`src/rtl/counter_ctrl_pkg.sv`:
```
// ============================================================================
//  Module      : counter_ctrl_pkg
//  Description : Shared definitions for the run/pause/clear sequencer of the
//                two-digit BCD counter: FSM state encodings, default timing
//                parameters and push-button index constants.
//  Revision    : 1.0  initial release
// ============================================================================
`default_nettype none

package counter_ctrl_pkg;

    // Sequencer states, also exported on state_o
    localparam logic [1:0] IDLE  = 2'd0;
    localparam logic [1:0] RUN   = 2'd1;
    localparam logic [1:0] PAUSE = 2'd2;
    localparam logic [1:0] DONE  = 2'd3;

    // 1 Hz count tick and 10 ms debounce window at a 50 MHz board clock
    localparam int TICK_DIV_DEFAULT  = 50_000_000;
    localparam int DB_CYCLES_DEFAULT = 500_000;

    // Push-button positions on the key bus
    localparam int KEY_START = 0;
    localparam int KEY_CLEAR = 1;

endpackage : counter_ctrl_pkg

`default_nettype wire

```
`src/rtl/counter_ctrl_if.sv`:
```
// ============================================================================
//  Module      : counter_ctrl_if
//  Description : Board-side and datapath-side signal bundle of counter_ctrl.
//                master : the sequencer (consumes key/sw/tc, drives strobes)
//                slave  : board I/O plus BCD counter chain
//  Signals     : key[1:0] raw active-low buttons, sw[9:0] slide switches,
//                tc terminal count, cnt_en/cnt_clr/cnt_load strobes,
//                load_val[7:0], cnt_up, state_o[1:0], run_led
//  Revision    : 1.0  initial release
// ============================================================================
`default_nettype none

interface counter_ctrl_if;

    logic [1:0] key;
    logic [9:0] sw;
    logic       tc;
    logic       cnt_en;
    logic       cnt_clr;
    logic       cnt_load;
    logic [7:0] load_val;
    logic       cnt_up;
    logic [1:0] state_o;
    logic       run_led;

    modport master (
        input  key, sw, tc,
        output cnt_en, cnt_clr, cnt_load, load_val, cnt_up, state_o, run_led
    );

    modport slave (
        output key, sw, tc,
        input  cnt_en, cnt_clr, cnt_load, load_val, cnt_up, state_o, run_led
    );

endinterface : counter_ctrl_if

`default_nettype wire

```
`src/rtl/counter_ctrl_key_debounce.sv`:
```
// ============================================================================
//  Module      : key_debounce
//  Description : Debouncer for one active-low push-button. Two-flop
//                synchronizer, stability counter, and a one-cycle pulse on an
//                accepted press (debounced 1->0). Releases produce nothing.
//  Ports       : clk, rst       clock, synchronous active-high reset
//                i_key_n        raw button level (active-low)
//                o_press        one-cycle registered press pulse
//  Revision    : 1.0  initial release
// ============================================================================
`default_nettype none

module key_debounce #(
    parameter int DB_CYCLES = 500_000
) (
    input  wire logic clk,
    input  wire logic rst,
    input  wire logic i_key_n,
    output logic      o_press
);

    // Counter only has to reach DB_CYCLES-1; +1 keeps the width >= 1 for DB_CYCLES=1
    localparam int c_CNT_W = $clog2(DB_CYCLES + 1);
    localparam logic [c_CNT_W-1:0] c_CNT_LAST = c_CNT_W'(DB_CYCLES - 1);

    logic               r_sync1;
    logic               r_sync2;
    logic               r_level;
    logic [c_CNT_W-1:0] r_cnt;
    logic               r_press;

    always_ff @(posedge clk) begin
        if (rst) begin
            r_sync1 <= 1'b1;
            r_sync2 <= 1'b1;
            r_level <= 1'b1;
            r_cnt   <= '0;
            r_press <= 1'b0;
        end else begin
            r_sync1 <= i_key_n;
            r_sync2 <= r_sync1;
            r_press <= 1'b0;
            // r_cnt counts consecutive synchronized samples that disagree with
            // the accepted level; any agreeing sample restarts the window.
            if (r_sync2 == r_level) begin
                r_cnt <= '0;
            end else if (r_cnt == c_CNT_LAST) begin
                r_level <= r_sync2;
                r_cnt   <= '0;
                r_press <= ~r_sync2;
            end else begin
                r_cnt <= r_cnt + c_CNT_W'(1);
            end
        end
    end

    assign o_press = r_press;

endmodule : key_debounce

`default_nettype wire

```
`src/rtl/counter_ctrl.sv`:
```
// ============================================================================
//  Module      : counter_ctrl
//  Description : Run/pause/clear sequencer for the two-digit BCD counter.
//                Debounces start/stop and clear buttons, prescales the clock
//                into count ticks and issues mutually exclusive clear, load
//                and enable strobes. All outputs are registered.
//  Ports       : clk, reset     clock, synchronous active-high reset
//                bus (master)   key/sw/tc in; cnt_en, cnt_clr, cnt_load,
//                               load_val, cnt_up, state_o, run_led out
//  Revision    : 1.0  initial release
// ============================================================================
`default_nettype none

module counter_ctrl
    import counter_ctrl_pkg::*;
#(
    parameter int TICK_DIV  = TICK_DIV_DEFAULT,
    parameter int DB_CYCLES = DB_CYCLES_DEFAULT
) (
    input  wire logic      clk,
    input  wire logic      reset,
    counter_ctrl_if.master bus
);

    localparam int c_PRESC_W = $clog2(TICK_DIV);
    localparam logic [c_PRESC_W-1:0] c_PRESC_LAST = c_PRESC_W'(TICK_DIV - 1);

    logic [1:0] w_press;
    logic       w_start_p;
    logic       w_clear_p;

    for (genvar k = 0; k < 2; k++) begin : g_key
        key_debounce #(
            .DB_CYCLES (DB_CYCLES)
        ) u_debounce (
            .clk     (clk),
            .rst     (reset),
            .i_key_n (bus.key[k]),
            .o_press (w_press[k])
        );
    end

    assign w_start_p = w_press[KEY_START];
    assign w_clear_p = w_press[KEY_CLEAR];

    logic [1:0]           r_state;
    logic [c_PRESC_W-1:0] r_presc;
    logic                 r_cnt_en;
    logic                 r_cnt_clr;
    logic                 r_cnt_load;
    logic [7:0]           r_load_val;
    logic                 r_cnt_up;
    logic                 r_run_led;

    logic [1:0]           w_state_nxt;
    logic [c_PRESC_W-1:0] w_presc_nxt;
    logic                 w_cnt_en_nxt;
    logic                 w_cnt_clr_nxt;
    logic                 w_cnt_load_nxt;
    logic [7:0]           w_load_val_nxt;
    logic                 w_cnt_up_nxt;
    logic                 w_run_led_nxt;
    logic                 w_tick;
    logic                 w_start_run;

    // Last prescaler cycle of a RUN period
    assign w_tick      = (r_state == RUN) && (r_presc == c_PRESC_LAST);
    // IDLE->RUN launch; the only moment the switches are looked at
    assign w_start_run = (r_state == IDLE) && w_start_p && !w_clear_p;

    // State and registered outputs
    always_ff @(posedge clk) begin
        if (reset) begin
            r_state    <= IDLE;
            r_presc    <= '0;
            r_cnt_en   <= 1'b0;
            r_cnt_clr  <= 1'b0;
            r_cnt_load <= 1'b0;
            r_load_val <= 8'h00;
            r_cnt_up   <= 1'b1;
            r_run_led  <= 1'b0;
        end else begin
            r_state    <= w_state_nxt;
            r_presc    <= w_presc_nxt;
            r_cnt_en   <= w_cnt_en_nxt;
            r_cnt_clr  <= w_cnt_clr_nxt;
            r_cnt_load <= w_cnt_load_nxt;
            r_load_val <= w_load_val_nxt;
            r_cnt_up   <= w_cnt_up_nxt;
            r_run_led  <= w_run_led_nxt;
        end
    end

    // Next state: clear dominates everything; a terminal tick beats a
    // same-cycle stop request so a finished count never lands in PAUSE.
    always_comb begin
        w_state_nxt = r_state;
        if (w_clear_p) begin
            w_state_nxt = IDLE;
        end else begin
            case (r_state)
                IDLE:    if (w_start_p) w_state_nxt = RUN;
                RUN: begin
                    if (w_tick && bus.tc)  w_state_nxt = DONE;
                    else if (w_start_p)    w_state_nxt = PAUSE;
                end
                PAUSE:   if (w_start_p) w_state_nxt = RUN;
                default: w_state_nxt = r_state;
            endcase
        end
    end

    // Output and prescaler next values
    always_comb begin
        w_cnt_en_nxt   = w_tick && !bus.tc && !w_clear_p;
        w_cnt_clr_nxt  = w_clear_p;
        w_cnt_load_nxt = w_start_run && bus.sw[8];
        w_load_val_nxt = w_cnt_load_nxt ? bus.sw[7:0] : 8'h00;
        w_cnt_up_nxt   = w_start_run ? bus.sw[9] : r_cnt_up;
        w_run_led_nxt  = (w_state_nxt == RUN);

        // Prescaler advances only in RUN; PAUSE (and DONE) hold it
        w_presc_nxt = r_presc;
        if (w_clear_p || (r_state == IDLE)) begin
            w_presc_nxt = '0;
        end else if (r_state == RUN) begin
            w_presc_nxt = w_tick ? '0 : r_presc + c_PRESC_W'(1);
        end
    end

    assign bus.cnt_en   = r_cnt_en;
    assign bus.cnt_clr  = r_cnt_clr;
    assign bus.cnt_load = r_cnt_load;
    assign bus.load_val = r_load_val;
    assign bus.cnt_up   = r_cnt_up;
    assign bus.state_o  = r_state;
    assign bus.run_led  = r_run_led;

endmodule : counter_ctrl

`default_nettype wire
```
`src/flat_wrapper.sv`:
```
// flat-port wrapper written by rule: the top's interface ports become plain ports
module counter_ctrl_flat import counter_ctrl_pkg::*;
#(
    parameter int TICK_DIV  = TICK_DIV_DEFAULT,
    parameter int DB_CYCLES = DB_CYCLES_DEFAULT
)
  (clk, reset, bus_key, bus_sw, bus_tc, bus_cnt_en, bus_cnt_clr, bus_cnt_load, bus_load_val, bus_cnt_up, bus_state_o, bus_run_led);
  counter_ctrl_if bus_i ();
  input  wire logic clk;
  input  wire logic reset;
  input wire logic [$bits(bus_i.key)-1:0] bus_key;
  input wire logic [$bits(bus_i.sw)-1:0] bus_sw;
  input wire logic [$bits(bus_i.tc)-1:0] bus_tc;
  output wire logic [$bits(bus_i.cnt_en)-1:0] bus_cnt_en;
  output wire logic [$bits(bus_i.cnt_clr)-1:0] bus_cnt_clr;
  output wire logic [$bits(bus_i.cnt_load)-1:0] bus_cnt_load;
  output wire logic [$bits(bus_i.load_val)-1:0] bus_load_val;
  output wire logic [$bits(bus_i.cnt_up)-1:0] bus_cnt_up;
  output wire logic [$bits(bus_i.state_o)-1:0] bus_state_o;
  output wire logic [$bits(bus_i.run_led)-1:0] bus_run_led;
  assign bus_i.key = bus_key;
  assign bus_i.sw = bus_sw;
  assign bus_i.tc = bus_tc;
  assign bus_cnt_en = bus_i.cnt_en;
  assign bus_cnt_clr = bus_i.cnt_clr;
  assign bus_cnt_load = bus_i.cnt_load;
  assign bus_load_val = bus_i.load_val;
  assign bus_cnt_up = bus_i.cnt_up;
  assign bus_state_o = bus_i.state_o;
  assign bus_run_led = bus_i.run_led;
  counter_ctrl #(.TICK_DIV(TICK_DIV), .DB_CYCLES(DB_CYCLES)) u_core (.clk(clk), .reset(reset), .bus(bus_i));
endmodule
```
`config.mk`:
```
export PLATFORM = asap7
export DESIGN_NAME = counter_ctrl_flat
export DESIGN_NICKNAME = d
export VERILOG_FILES = /design/src/rtl/counter_ctrl_pkg.sv /design/src/rtl/counter_ctrl_if.sv /design/src/rtl/counter_ctrl_key_debounce.sv /design/src/rtl/counter_ctrl.sv /design/src/flat_wrapper.sv
export SDC_FILE = /design/constraint.sdc
export NUM_CORES = 1
export LEC_CHECK = 0
export CAP_MARGIN = 20
export CORE_MARGIN = 1.2
export CORE_UTILIZATION = 56
export CORNER = TC
export DETAILED_ROUTE_END_ITERATION = 7
export DONT_BUFFER_PORTS = 1
export GPL_TIMING_DRIVEN = 0
export PLACE_DENSITY = 0.85
export SYNTH_ARGS = -nofsm -noshare
export SYNTH_HDL_FRONTEND = slang
export SYNTH_SLANG_ARGS = --single-unit
```
`constraint.sdc`:
```
# times in ps, capacitances in fF
create_clock -name clk -period 340 [get_ports clk]
set_input_delay 17 -clock clk [delete_from_list [all_inputs] [get_ports clk]]
set_output_delay 17 -clock clk [all_outputs]
set_load 1 [all_outputs]
```
==> impl_metrics.tcl, run 1 <==
set metrics [dict create \
    status "complete, no violations" \
    hold_slack_ps 3.83 \
    gr-usage-all-layers_pct 7.73 \
    min_path_type "input pin to flop" \
    final_antenna_net_count 0 \
    crit_family "simple AND/OR/NAND/NOR gates" \
    die_h_microns 12.2 \
    worstHoldPathCells 5 \
    power.density_cell_area_mw_per_mm2 8580 \
    num_io_pins 30 \
    clkSlewWorstSetupHoldPaths_ps 47 \
    grt-ovfl-total 0 \
    critical_path_class "flop to flop" \
    numCtsBuffers 9 \
    num_vias 3628 \
    worstReg2RegStart "u_core.r_presc[7]$_SDFFE_PP0P_" \
    ys_dominant_reg_cell "DFFHQNx1_ASAP7_75t_R" \
    post-dp-hpwl_microns 572 \
    synth_seq_area_share_pct 47.2 \
    vdd.ir_drop.worst_mv 4.03 \
    timing.critical_path.slowest_cell_delay_ps 82 \
    dpl_cell_area_sq_um 55.8 \
    clock.fmax_ghz 3.02 \
    routed_via_density 6.77 \
    final_max_slew_viol_count 0 \
    clock_tree_from_tritoncts "built" \
    pwr-share-seq_pct 56.0 \
    clock_skew_ps 10.3 \
    initial_drc_count 109 \
    timing.final.crit_period_ps 331 \
    finalHoldViolCount 0 \
    finish.net_count 476 \
    worst_slew_margin_rel_pct 74.9 \
    stdcell_area_sq_um 62.7 \
    syn_to_final_growth_pct 16.6 \
    placement.io_buffers 0 \
    power.switching_fraction_pct 23.0 \
    cell_internal_pwr_w 0.000414 \
    share_of_layout_cells_above_drive_strength_1_pct 34.3 \
    drc 0 \
    cap_viol_max_count 0 \
    finalSetupViolCount 0 \
    cp_slowest_cell "DFFHQNx1_ASAP7_75t_R" \
    crit_required_ps 397 \
    cts.sinks 87 \
    critical-path-top-cell-by-count "OR5x1_ASAP7_75t_R" \
    pwr-share-comb_pct 2.6 \
    timing.hold.worst_endpoint "u_core.bus.state_o[1]$_SDFF_PP0_" \
    std_cell_rows 35 \
    first_pass_grt_wire_length_mm 1.54 \
    r2r.worst_path.cells 6 \
    cell_chain_critical_path "OR5x1 -> OR5x1 -> OR2x2 -> BUFx2 -> XOR2x2 -> AND2x2" \
    first_global_vias 3450 \
    cp.arrival_ps 389 \
    worstSetupStartpointType "flop" \
    die_w_microns 12.2 \
    holdCritStartpoint "bus_tc" \
    wire_per_inst_microns 1.69 \
    gp_routability_congestion 0.528 \
    synth.net_count 407 \
    rsz_0062_raised_after_global_routing "false" \
    clkPwrFrac_pct 41.5 \
    cts.repair.resized 0 \
    antenna_cells_inserted 0 \
    core_area_sq_um 91.9 \
    synth_top_area_share_pct 47.2 \
    netlist_top_cells_area "DFFHQNx1_ASAP7_75t_R (47%), AND3x1_ASAP7_75t_R (6.8%), NAND2x1_ASAP7_75t_R (6.2%), AND2x2_ASAP7_75t_R (4.9%), XOR2x2_ASAP7_75t_R (4.5%)" \
    finalWirelength_microns 905 \
    postSynthRegisterBits 87 \
    initial_core_util_pct 58.5 \
    total_switching_power_w 0.000124 \
    critical_path.max_fanout 10 \
    crit_path_end_kind "flop" \
    clk_latency_worst_skew_pair_ps 73 \
    synth.yosys.warnings 1 \
    worstMarginPinSlew_ps 80.3 \
    die_area_sq_um 149 \
    final_min_period_over_clock_period_pct 97.4 \
    power.leakage_nw 57.9 \
    drtPass1Iterations 4 \
    fillerInstances 390 \
    mappedNetlistArea_sq_um 53.8 \
    syn_avg_cell_area_sq_um 0.137 \
    regToRegEndpoint "u_core.r_presc[12]$_SDFFE_PP0P_" \
    ff2ff_setup_slack_ps 9 \
    bufs_on_longest_clock_path 2 \
    asyncSetResetFlopFracSynth_pct 0 \
    crit_buf_inv 1 \
    cts_root_buf "BUFx2_ASAP7_75t_R" \
    synth_area_leader_cell "DFFHQNx1_ASAP7_75t_R" \
    ctsHtreeMaxLevel 3 \
    netlist-cell-type-count 23 \
    grt_max_degree 17 \
    synth_cells 392 \
]
[cell usage after synthesis, drive strengths merged, types with 6 or more instances]
cell     n
AND4     7
DFFHQN  87
NOR2     6
OAI21   19
OA211    6
OR2     16
OR5     18
AND2    31
OR4     21
AND3    42
OR3     27
NAND2   38
XOR2    15
INV     34
BUF     12
[kinds of logic (layout without fill, tap and decap cells)]
| logic type | after synthesis | after routing | share of synthesized area (%) |
|---|---|---|---|
| xor+xnor | 19 | 19 | 5.67 |
| flops | 87 | 87 | 47.2 |
| compound gates | 31 | 31 | 6.46 |
| simple gates | 209 | 209 | 36.1 |
| buf+inv | 46 | 120 | 4.58 |
[metrics by stage]
stage	setup slack, ps	util (%)	power (W)	instances	setup TNS, ps
floorplan	13.7	-	0.000319	392	0
global placement	1.62	60.7	0.000320	462	0
detailed placement	-0.734	60.7	0.000320	462	-0.734
CTS	12.7	68.2	0.000537	536	0
global route	5.37	68.2	0.000549	536	0
finish	8.79	68.2	0.000538	536	0
[layer usage]
| metal | vias to the layer above | share of wire (%) | wire (microns) | global-route usage, % |
|---|---|---|---|---|
| M1 | 1494 | - | - | - |
| M2 | 1963 | 37 | 332 | 16.0 |
| M3 | 156 | 52 | 473 | 16.4 |
| M4 | 15 | 9.6 | 87 | 3.27 |
| M5 | 0 | 1.2 | 11 | 1.73 |
| M6 | 0 | 0 | 0 | 0 |
| M7 | - | 0 | 0 | 0 |
[final cells by class]
type | count | area [sq um] | area share, %
well taps | 70 | 2.04 | 3.26
clock inverters | 4 | 0.860 | 1.37
repair buffers | 58 | 4.27 | 6.82
clock buffers | 12 | 1.74 | 2.77
plain buffers | 12 | 0.977 | 1.56
multi-input cells | 259 | 25.9 | 41.4
inverters | 34 | 1.49 | 2.37
flip-flops and latches | 87 | 25.4 | 40.5
[registers in the layout, indices dropped and copies added (netlist names)]
signal and count:
u_core.bus.cnt_en 1, u_core.bus.cnt_clr 1, u_core.bus.cnt_load 1, u_core.g_key.u_debounce.r_sync1 2
u_core.r_presc 26, u_core.g_key.u_debounce.r_level 2, u_core.bus.state_o 2, u_core.bus.run_led 1
u_core.g_key.u_debounce.o_press 2, u_core.bus.load_val 8, u_core.bus.cnt_up 1, u_core.g_key.u_debounce.r_sync2 2
u_core.g_key.u_debounce.r_cnt 38
[worst register-to-register path, stage by stage (launching register included)]
cell and delay [ps]:
DFFHQNx1_ASAP7_75t_R 82, OR5x1_ASAP7_75t_R 51, OR5x1_ASAP7_75t_R 62, OR2x2_ASAP7_75t_R 32
BUFx2_ASAP7_75t_R 34, XOR2x2_ASAP7_75t_R 42, AND2x2_ASAP7_75t_R 19
[worst max-delay path by stage]
stage | start | to | slack, ps | cells after the start
floorplan | u_core.g_key[1].u_debounce.r_cnt[0]$_SDFF_PP0_ | u_core.g_key[1].u_debounce.r_cnt[18]$_SDFF_PP0_ | 14 | 6
global placement | u_core.g_key[1].u_debounce.r_cnt[0]$_SDFF_PP0_ | u_core.g_key[1].u_debounce.r_cnt[18]$_SDFF_PP0_ | 2 | 6
detailed placement | u_core.g_key[1].u_debounce.r_cnt[0]$_SDFF_PP0_ | u_core.g_key[1].u_debounce.r_cnt[18]$_SDFF_PP0_ | -0.7 | 6
CTS | u_core.r_presc[7]$_SDFFE_PP0P_ | u_core.r_presc[12]$_SDFFE_PP0P_ | 13 | 6
global route | u_core.r_presc[7]$_SDFFE_PP0P_ | u_core.r_presc[12]$_SDFFE_PP0P_ | 5 | 6
finish | u_core.r_presc[7]$_SDFFE_PP0P_ | u_core.r_presc[12]$_SDFFE_PP0P_ | 9 | 6
[power by group through the flow]
stage | Sequential (W) | Combinational, W | Clock [W]
final | 0.000301 | 0.0000137 | 0.000223
after global routing | 0.000301 | 0.0000143 | 0.000233
after CTS | 0.000301 | 0.0000131 | 0.000223
after detailed placement | 0.000315 | 0.00000489 | 0
after global placement | 0.000315 | 0.00000481 | 0
after floorplan | 0.000315 | 0.00000434 | 0
[cells in the final DEF, fill, tap and decap left out]
cell                      count
AND2x2_ASAP7_75t_R           30
AND2x4_ASAP7_75t_R            1
AND3x1_ASAP7_75t_R           42
AND4x1_ASAP7_75t_R            7
AND5x1_ASAP7_75t_R            2
AO21x1_ASAP7_75t_R            4
BUFx10_ASAP7_75t_R            1
BUFx2_ASAP7_75t_R            73
BUFx24_ASAP7_75t_R            2
BUFx3_ASAP7_75t_R             5
BUFx6f_ASAP7_75t_R            1
CKINVDCx5p33_ASAP7_75t_R      1
CKINVDCx6p67_ASAP7_75t_R      1
DFFHQNx1_ASAP7_75t_R         87
INVx1_ASAP7_75t_R            34
INVx3_ASAP7_75t_R             1
INVx6_ASAP7_75t_R             1
NAND2x1_ASAP7_75t_R          38
NAND3x1_ASAP7_75t_R           1
NOR2x1_ASAP7_75t_R            6
OA211x2_ASAP7_75t_R           6
OA21x2_ASAP7_75t_R            2
OAI21x1_ASAP7_75t_R          19
OR2x2_ASAP7_75t_R            16
OR3x1_ASAP7_75t_R            27
OR4x1_ASAP7_75t_R            21
OR5x1_ASAP7_75t_R            18
XNOR2x2_ASAP7_75t_R           4
XOR2x2_ASAP7_75t_R           15
[repair_timing]
item                                    CTS  global route
endpoints found under the setup margin    1             0
setup buffers                             3             0
hold endpoints to repair                 22             0
hold buffers                             55             0
Power figures use the tool's default switching activity.
==> run 2, diff against run 1 <==
SYNTH_HIERARCHICAL = 1   (was not set)
SYNTH_MINIMUM_KEEP_SIZE = 0   (was not set)
==> run 2 against run 1 <==
Effect of this change: die area rose by 1.8%; clock skew decreased by 2.9 ps; sequential cell count stayed put; clock power down 8%; count of clock-buffer cells in the layout is the same; core utilization fell by 2.4 points; critical endpoint is now u_core/r_presc[19]$_SDFFE_PP0P_; largest cell class unchanged.
==> impl_metrics.tcl, run 2 <==
set metrics [dict create \
    status "complete, no violations" \
    mostFrequentLayoutCell "DFFHQNx1_ASAP7_75t_R" \
    clock_skew_ps 7.36 \
    postSynthRegisterBits 87 \
    critical_path.max_fanout 5 \
    drc 0 \
    drtPass1Iterations 4 \
    numPlacedInstances 472 \
    asyncSetResetFlopFracSynth_pct 0 \
    timing.final.crit_period_ps 316 \
    clk_latency_worst_skew_pair_ps 69 \
    power.density_cell_area_mw_per_mm2 8250 \
    critical_path_class "flop to flop" \
    wire_per_inst_microns 1.62 \
    num_io_pins 30 \
    most_frequent_cells_after_synthesis "DFFHQNx1_ASAP7_75t_R (87), INVx1_ASAP7_75t_R (41), AND3x1_ASAP7_75t_R (39)" \
    m3_wirelength_microns 422 \
    ctsHtreeMaxLevel 3 \
    m4RoutedLength_microns 69 \
    cap_viol_max_count 0 \
    cts_root_buf "BUFx2_ASAP7_75t_R" \
    first_pass_grt_wire_length_mm 1.52 \
    crit_family "simple AND/OR/NAND/NOR gates" \
    post-dp-hpwl_microns 597 \
    m2_length_microns 363 \
    gr-usage-all-layers_pct 7.52 \
    placement.io_buffers 0 \
    die_h_microns 12.3 \
    cell_chain_critical_path "OR4x1 -> OR5x1 -> OR5x1 -> XOR2x2 -> AND2x4" \
    total_neg_setup_slack_ps 0 \
    synth.yosys.warnings 35 \
    clkSlewWorstSetupHoldPaths_ps 43 \
    initial_drc_count 95 \
    bufs_on_longest_clock_path 2 \
    grt_max_degree 16 \
    cp_slowest_cell "DFFHQNx1_ASAP7_75t_R" \
    synth_area_leader_cell "DFFHQNx1_ASAP7_75t_R" \
    share_of_layout_cells_above_drive_strength_1_pct 34.5 \
    clock.fmax_ghz 3.17 \
    cts.sinks 87 \
    std_cell_rows 36 \
    finish.net_count 479 \
    final_non_filler_cells 541 \
    crit_required_ps 397 \
    power.leakage_nw 58.4 \
    worst_slew_margin_rel_pct 76.8 \
    worstMarginPinSlew_ps 74.4 \
    holdCritStartpoint "reset" \
    worstSetupStartpointType "flop" \
    synth.net_count 415 \
    clock_tree_from_tritoncts "built" \
    synth_seq_area_share_pct 46.2 \
    netlist-cell-type-count 28 \
    finalSetupViolCount 0 \
    ys_dominant_reg_cell "DFFHQNx1_ASAP7_75t_R" \
    largest_reg_flops 38 \
    synth_top_area_share_pct 46.2 \
    core_area_sq_um 95.5 \
    timing.critical_path.slowest_cell_delay_ps 76 \
    worst_setup_path_startpoint "u_core/r_presc[0]$_SDFFE_PP0P_" \
    mostFrequentLayoutCells "DFFHQNx1_ASAP7_75t_R (87), BUFx2_ASAP7_75t_R (67), INVx1_ASAP7_75t_R (41)" \
    final_max_slew_viol_count 0 \
    crit_path_end_kind "flop" \
    rsz_0062_raised_after_global_routing "false" \
    die_area_sq_um 151 \
    syn_to_final_growth_pct 14.5 \
    numCtsBuffers 9 \
    finalWirelength_microns 878 \
    grt-ovfl-total 0 \
    first_global_vias 3491 \
    critical-path-top-cell-by-count "OR5x1_ASAP7_75t_R" \
    synth.most_common_cell "DFFHQNx1_ASAP7_75t_R" \
    die_w_microns 12.3 \
    largest_register "u_core/g_key.u_debounce/r_cnt" \
    min_path_type "input pin to flop" \
    post-cts-setup-buffers 0 \
    final_antenna_net_count 0 \
    mappedNetlistArea_sq_um 55.0 \
    initial_core_util_pct 57.5 \
    worstReg2RegStart "u_core/r_presc[0]$_SDFFE_PP0P_" \
    netlist_top_cells_area "DFFHQNx1_ASAP7_75t_R (46%), AND3x1_ASAP7_75t_R (6.2%), NAND2x1_ASAP7_75t_R (4.9%), OR3x1_ASAP7_75t_R (4.8%), AND2x2_ASAP7_75t_R (4.3%)" \
    num_vias 3575 \
    synth_cells 400 \
    crit_buf_inv 0 \
    finalHoldViolCount 0 \
    cp.arrival_ps 373 \
    syn_avg_cell_area_sq_um 0.137 \
    totalPowerFinal_w 0.000519 \
    routed_via_density 6.61 \
    final_min_period_over_clock_period_pct 92.9 \
    antenna_cells_inserted 0 \
    gp_routability_congestion 0.534 \
    vdd.ir_drop.worst_mv 4.03 \
]
[run 2: worst register-to-register path: stages, from the launching register on]
cell	delay (ps)
DFFHQNx1_ASAP7_75t_R	76
OR4x1_ASAP7_75t_R	56
OR5x1_ASAP7_75t_R	64
OR5x1_ASAP7_75t_R	55
XOR2x2_ASAP7_75t_R	37
AND2x4_ASAP7_75t_R	18
[run 2: routing by layer]
layer	share of wire, %	GRT usage [%]	vias to the layer above
M7	0	0	-
M6	0.11	0	2
M5	2.3	2.65	3
M4	7.9	2.20	21
M3	48	14.8	146
M2	41	17.2	1924
M1	-	-	1479
[run 2: per-stage QoR]
stage	utilization [%]	worst slack (ps)	hold slack [ps]	instance area, sq um
6_report	65.8	24.2	4.74	62.9
5_1_grt	65.8	19.2	0.296	62.9
4_1_cts	65.8	27.1	0.355	62.8
3_5_place_dp	59.7	35.7	17.6	57.1
3_3_place_gp	59.7	38.4	17.4	57.1
2_1_floorplan	-	49.7	14.3	55.0
[run 2: final timing paths]
kind,endpoint,slack [ps],cells after the start
max,u_core/r_presc[19]$_SDFFE_PP0P_,24,5
min,u_core/g_key[0].u_debounce/r_level$_SDFFE_PP1P_,5,3
max reg2reg,u_core/r_presc[19]$_SDFFE_PP0P_,24,5
min reg2reg,u_core/g_key[1].u_debounce/r_sync2$_SDFF_PP1_,42,1
[run 2: layout make-up]
cell class,instances,area [sq um]
fill,429,32.6
multi-input combinational,264,27.1
sequential,87,25.4
timing repair buffer,53,3.86
tap,72,2.10
inverter,41,1.79
clock buffer,12,1.60
buffer,8,0.700
clock inverter,4,0.379
[run 2: report_power, final]
| group | internal [W] | total, W | switching [W] |
|---|---|---|---|
| logic | 0.00000776 | 0.0000133 | 0.00000546 |
| clock network | 0.0000943 | 0.000205 | 0.000110 |
| registers | 0.000300 | 0.000301 | 0.000000800 |
| total | 0.000402 | 0.000519 | 0.000116 |
[run 2: cell families (layout without fill, tap and decap cells)]
group | count (synthesis) | in the layout | synth area share [%]
XOR/XNOR | 22 | 22 | 6.55
AO/OA/AOI/OAI | 24 | 24 | 4.91
flip-flops | 87 | 87 | 46.2
AND/OR/NAND/NOR | 218 | 218 | 37.8
buffers and inverters | 49 | 118 | 4.54
[run 2: timing repair]
| action | in CTS | in global routing |
|---|---|---|
| hold buffers | 52 | 1 |
| resized for setup | 0 | 0 |
| setup endpoints to repair | 0 | 0 |
| endpoints found under the hold margin | 64 | 1 |
==> run 3, diff against run 2 <==
CTS_BUF_LIST = BUFx8_ASAP7_75t_R BUFx16f_ASAP7_75t_R   (was not set)
clock period = 290 ps   (was 340 ps; I/O delays follow)
==> run 3 against run 2 <==
Effect of this change: first-iteration DRC count fell by 7.4%; critical endpoint is now u_core/r_presc[23]$_SDFFE_PP0P_; design area up 2.3%; the flow now finishes with violations (setup timing); critical path depth up 1; largest power group unchanged; core utilization grew 1.5 points; wire length up 3.1%; die area did not move; count of clock-buffer cells in the layout did not move; cell count is 1.1% higher.
==> impl_metrics.tcl, run 3 (synthesis gave the netlist of run 2 again) <==
set metrics [dict create \
    status "finished with violations" \
    failed_checks "setup timing" \
    first_global_vias 3483 \
    num_io_pins 30 \
    power.switching_fraction_pct 19.1 \
    placement.io_buffers 0 \
    clkSlewWorstSetupHoldPaths_ps 17 \
    timing.final.crit_period_ps 292 \
    syn_to_final_growth_pct 17.1 \
    cell_internal_pwr_w 0.000530 \
    share_of_layout_cells_above_drive_strength_1_pct 34.9 \
    bufs_on_longest_clock_path 2 \
    mostFrequentLayoutCells "DFFHQNx1_ASAP7_75t_R (87), INVx1_ASAP7_75t_R (43), BUFx2_ASAP7_75t_R (41)" \
    final_min_period_over_clock_period_pct 101 \
    num_vias 3630 \
    totalPowerFinal_w 0.000654 \
    std_cell_rows 36 \
    power.density_cell_area_mw_per_mm2 10200 \
    vdd.ir_drop.worst_mv 5.12 \
    cap_viol_max_count 0 \
    clock_skew_ps 2.98 \
    grtUsagem4_pct 2.99 \
    antenna_cells_inserted 0 \
    grt_max_degree 15 \
    finish.net_count 486 \
    pwr-share-comb_pct 2.0 \
    busiest_layer "M2" \
    die_h_microns 12.3 \
    first_pass_grt_wire_length_mm 1.51 \
    cts_root_buf "BUFx8_ASAP7_75t_R" \
    mostFrequentLayoutCell "DFFHQNx1_ASAP7_75t_R" \
    clkPwrFrac_pct 43.4 \
    final_antenna_net_count 0 \
    routed_via_density 6.64 \
    rsz_0062_raised_after_global_routing "true" \
    gp_routability_congestion 0.568 \
    crit_path_end_kind "flop" \
    clock.fmax_ghz 3.43 \
    post-dp-hpwl_microns 591 \
    largest_reg_flops 38 \
    finalWirelength_microns 905 \
    die_area_sq_um 151 \
    initial_drc_count 88 \
    critical_path.max_fanout 5 \
    use_m2_pct 16.1 \
    crit_required_ps 332 \
    die_w_microns 12.3 \
    drc 0 \
    worstSetupStartpointType "flop" \
    pwr-share-seq_pct 54.6 \
    critical_path_class "flop to flop" \
    drtPass1Iterations 4 \
    clock_tree_from_tritoncts "built" \
    total_switching_power_w 0.000125 \
    worst_slew_margin_rel_pct 76.0 \
    core_area_sq_um 95.5 \
    cp.arrival_ps 333 \
    globalRoutem3Util_pct 15.6 \
    ctsHtreeMaxLevel 3 \
    finalHoldViolCount 0 \
    gr-usage-all-layers_pct 7.43 \
    wire_per_inst_microns 1.65 \
    numCtsBuffers 9 \
    final_max_slew_viol_count 0 \
    min_path_type "input pin to flop" \
    cts.sinks 87 \
    worstMarginPinSlew_ps 76.8 \
    largest_register "u_core/g_key.u_debounce/r_cnt" \
    power.leakage_nw 62.8 \
    fin_ws_ps -1.63 \
    clk_latency_worst_skew_pair_ps 54 \
    grt-ovfl-total 0 \
    finalSetupViolCount 1 \
    numPlacedInstances 472 \
    final_non_filler_cells 547 \
    initial_core_util_pct 57.5 \
]
run 3: changes by cell type in the layout (fill, tap and decap cells not counted), sizes merged:
cell and delta:
BUF +7, INV -1
run 3: metal layers:
metal | vias to the layer above | routed length [microns]
M7 | - | 0
M6 | 0 | 0
M5 | 0 | 16
M4 | 23 | 74
M3 | 168 | 462
M2 | 1946 | 351
M1 | 1493 | -
run 3: timing repair:
action	CTS	global route
gates cloned	0	1
gates resized for setup	0	2
pin swaps	6	11
endpoints found under the setup margin	12	18
setup buffers	9	13
hold endpoints to repair	41	1
hold buffers	36	1
run 3: stage by stage:
stage | TNS [ps] | hold WS [ps] | instance area [sq um] | setup slack, ps | util (%)
floorplan | 0 | 11.8 | 55.0 | 1.88 | -
global placement | -44.7 | 15.9 | 57.1 | -9.90 | 59.7
detailed placement | -51.8 | 15.1 | 57.1 | -8.60 | 59.7
CTS | -2.86 | 0.208 | 63.0 | -1.60 | 65.9
global route | -14.6 | 0.184 | 64.3 | -5.79 | 67.3
finish | -1.63 | 0.937 | 64.3 | -1.63 | 67.3
run 3: critical path: stages (launching register included):
cell	delay [ps]
DFFHQNx1_ASAP7_75t_R	60
OR4x1_ASAP7_75t_R	54
OR3x1_ASAP7_75t_R	43
BUFx6f_ASAP7_75t_R	24
OR5x1_ASAP7_75t_R	46
XOR2x2_ASAP7_75t_R	35
AND2x4_ASAP7_75t_R	18
run 3: layout make-up:
cell class,instances,area [sq um]
multi-input combinational,264,27.1
timing repair buffer,60,4.69
buffer,8,0.744
clock inverter,3,0.146
tap,72,2.10
fill,427,31.2
clock buffer,12,2.39
inverter,41,1.79
sequential,87,25.4
run 3: power groups by stage:
stage               clock network, W   logic (W)  registers, W
global placement                   0  0.00000463      0.000370
floorplan                          0  0.00000429      0.000369
detailed placement                 0  0.00000468      0.000370
global route                0.000297   0.0000140      0.000356
finish                      0.000284   0.0000133      0.000357
CTS                         0.000285   0.0000122      0.000358
run 3: final timing paths:
| check | startpoint | end | slack, ps | depth (start not counted) |
|---|---|---|---|---|
| min reg2reg | u_core/g_key[1].u_debounce/r_sync1$_SDFF_PP1_ | u_core/g_key[1].u_debounce/r_sync2$_SDFF_PP1_ | 47 | 1 |
| min | bus_tc | u_core/bus.cnt_en$_SDFF_PP0_ | 0.9 | 4 |
| max reg2reg | u_core/r_presc[2]$_SDFFE_PP0P_ | u_core/r_presc[23]$_SDFFE_PP0P_ | -2 | 6 |
| max | u_core/r_presc[2]$_SDFFE_PP0P_ | u_core/r_presc[23]$_SDFFE_PP0P_ | -2 | 6 |
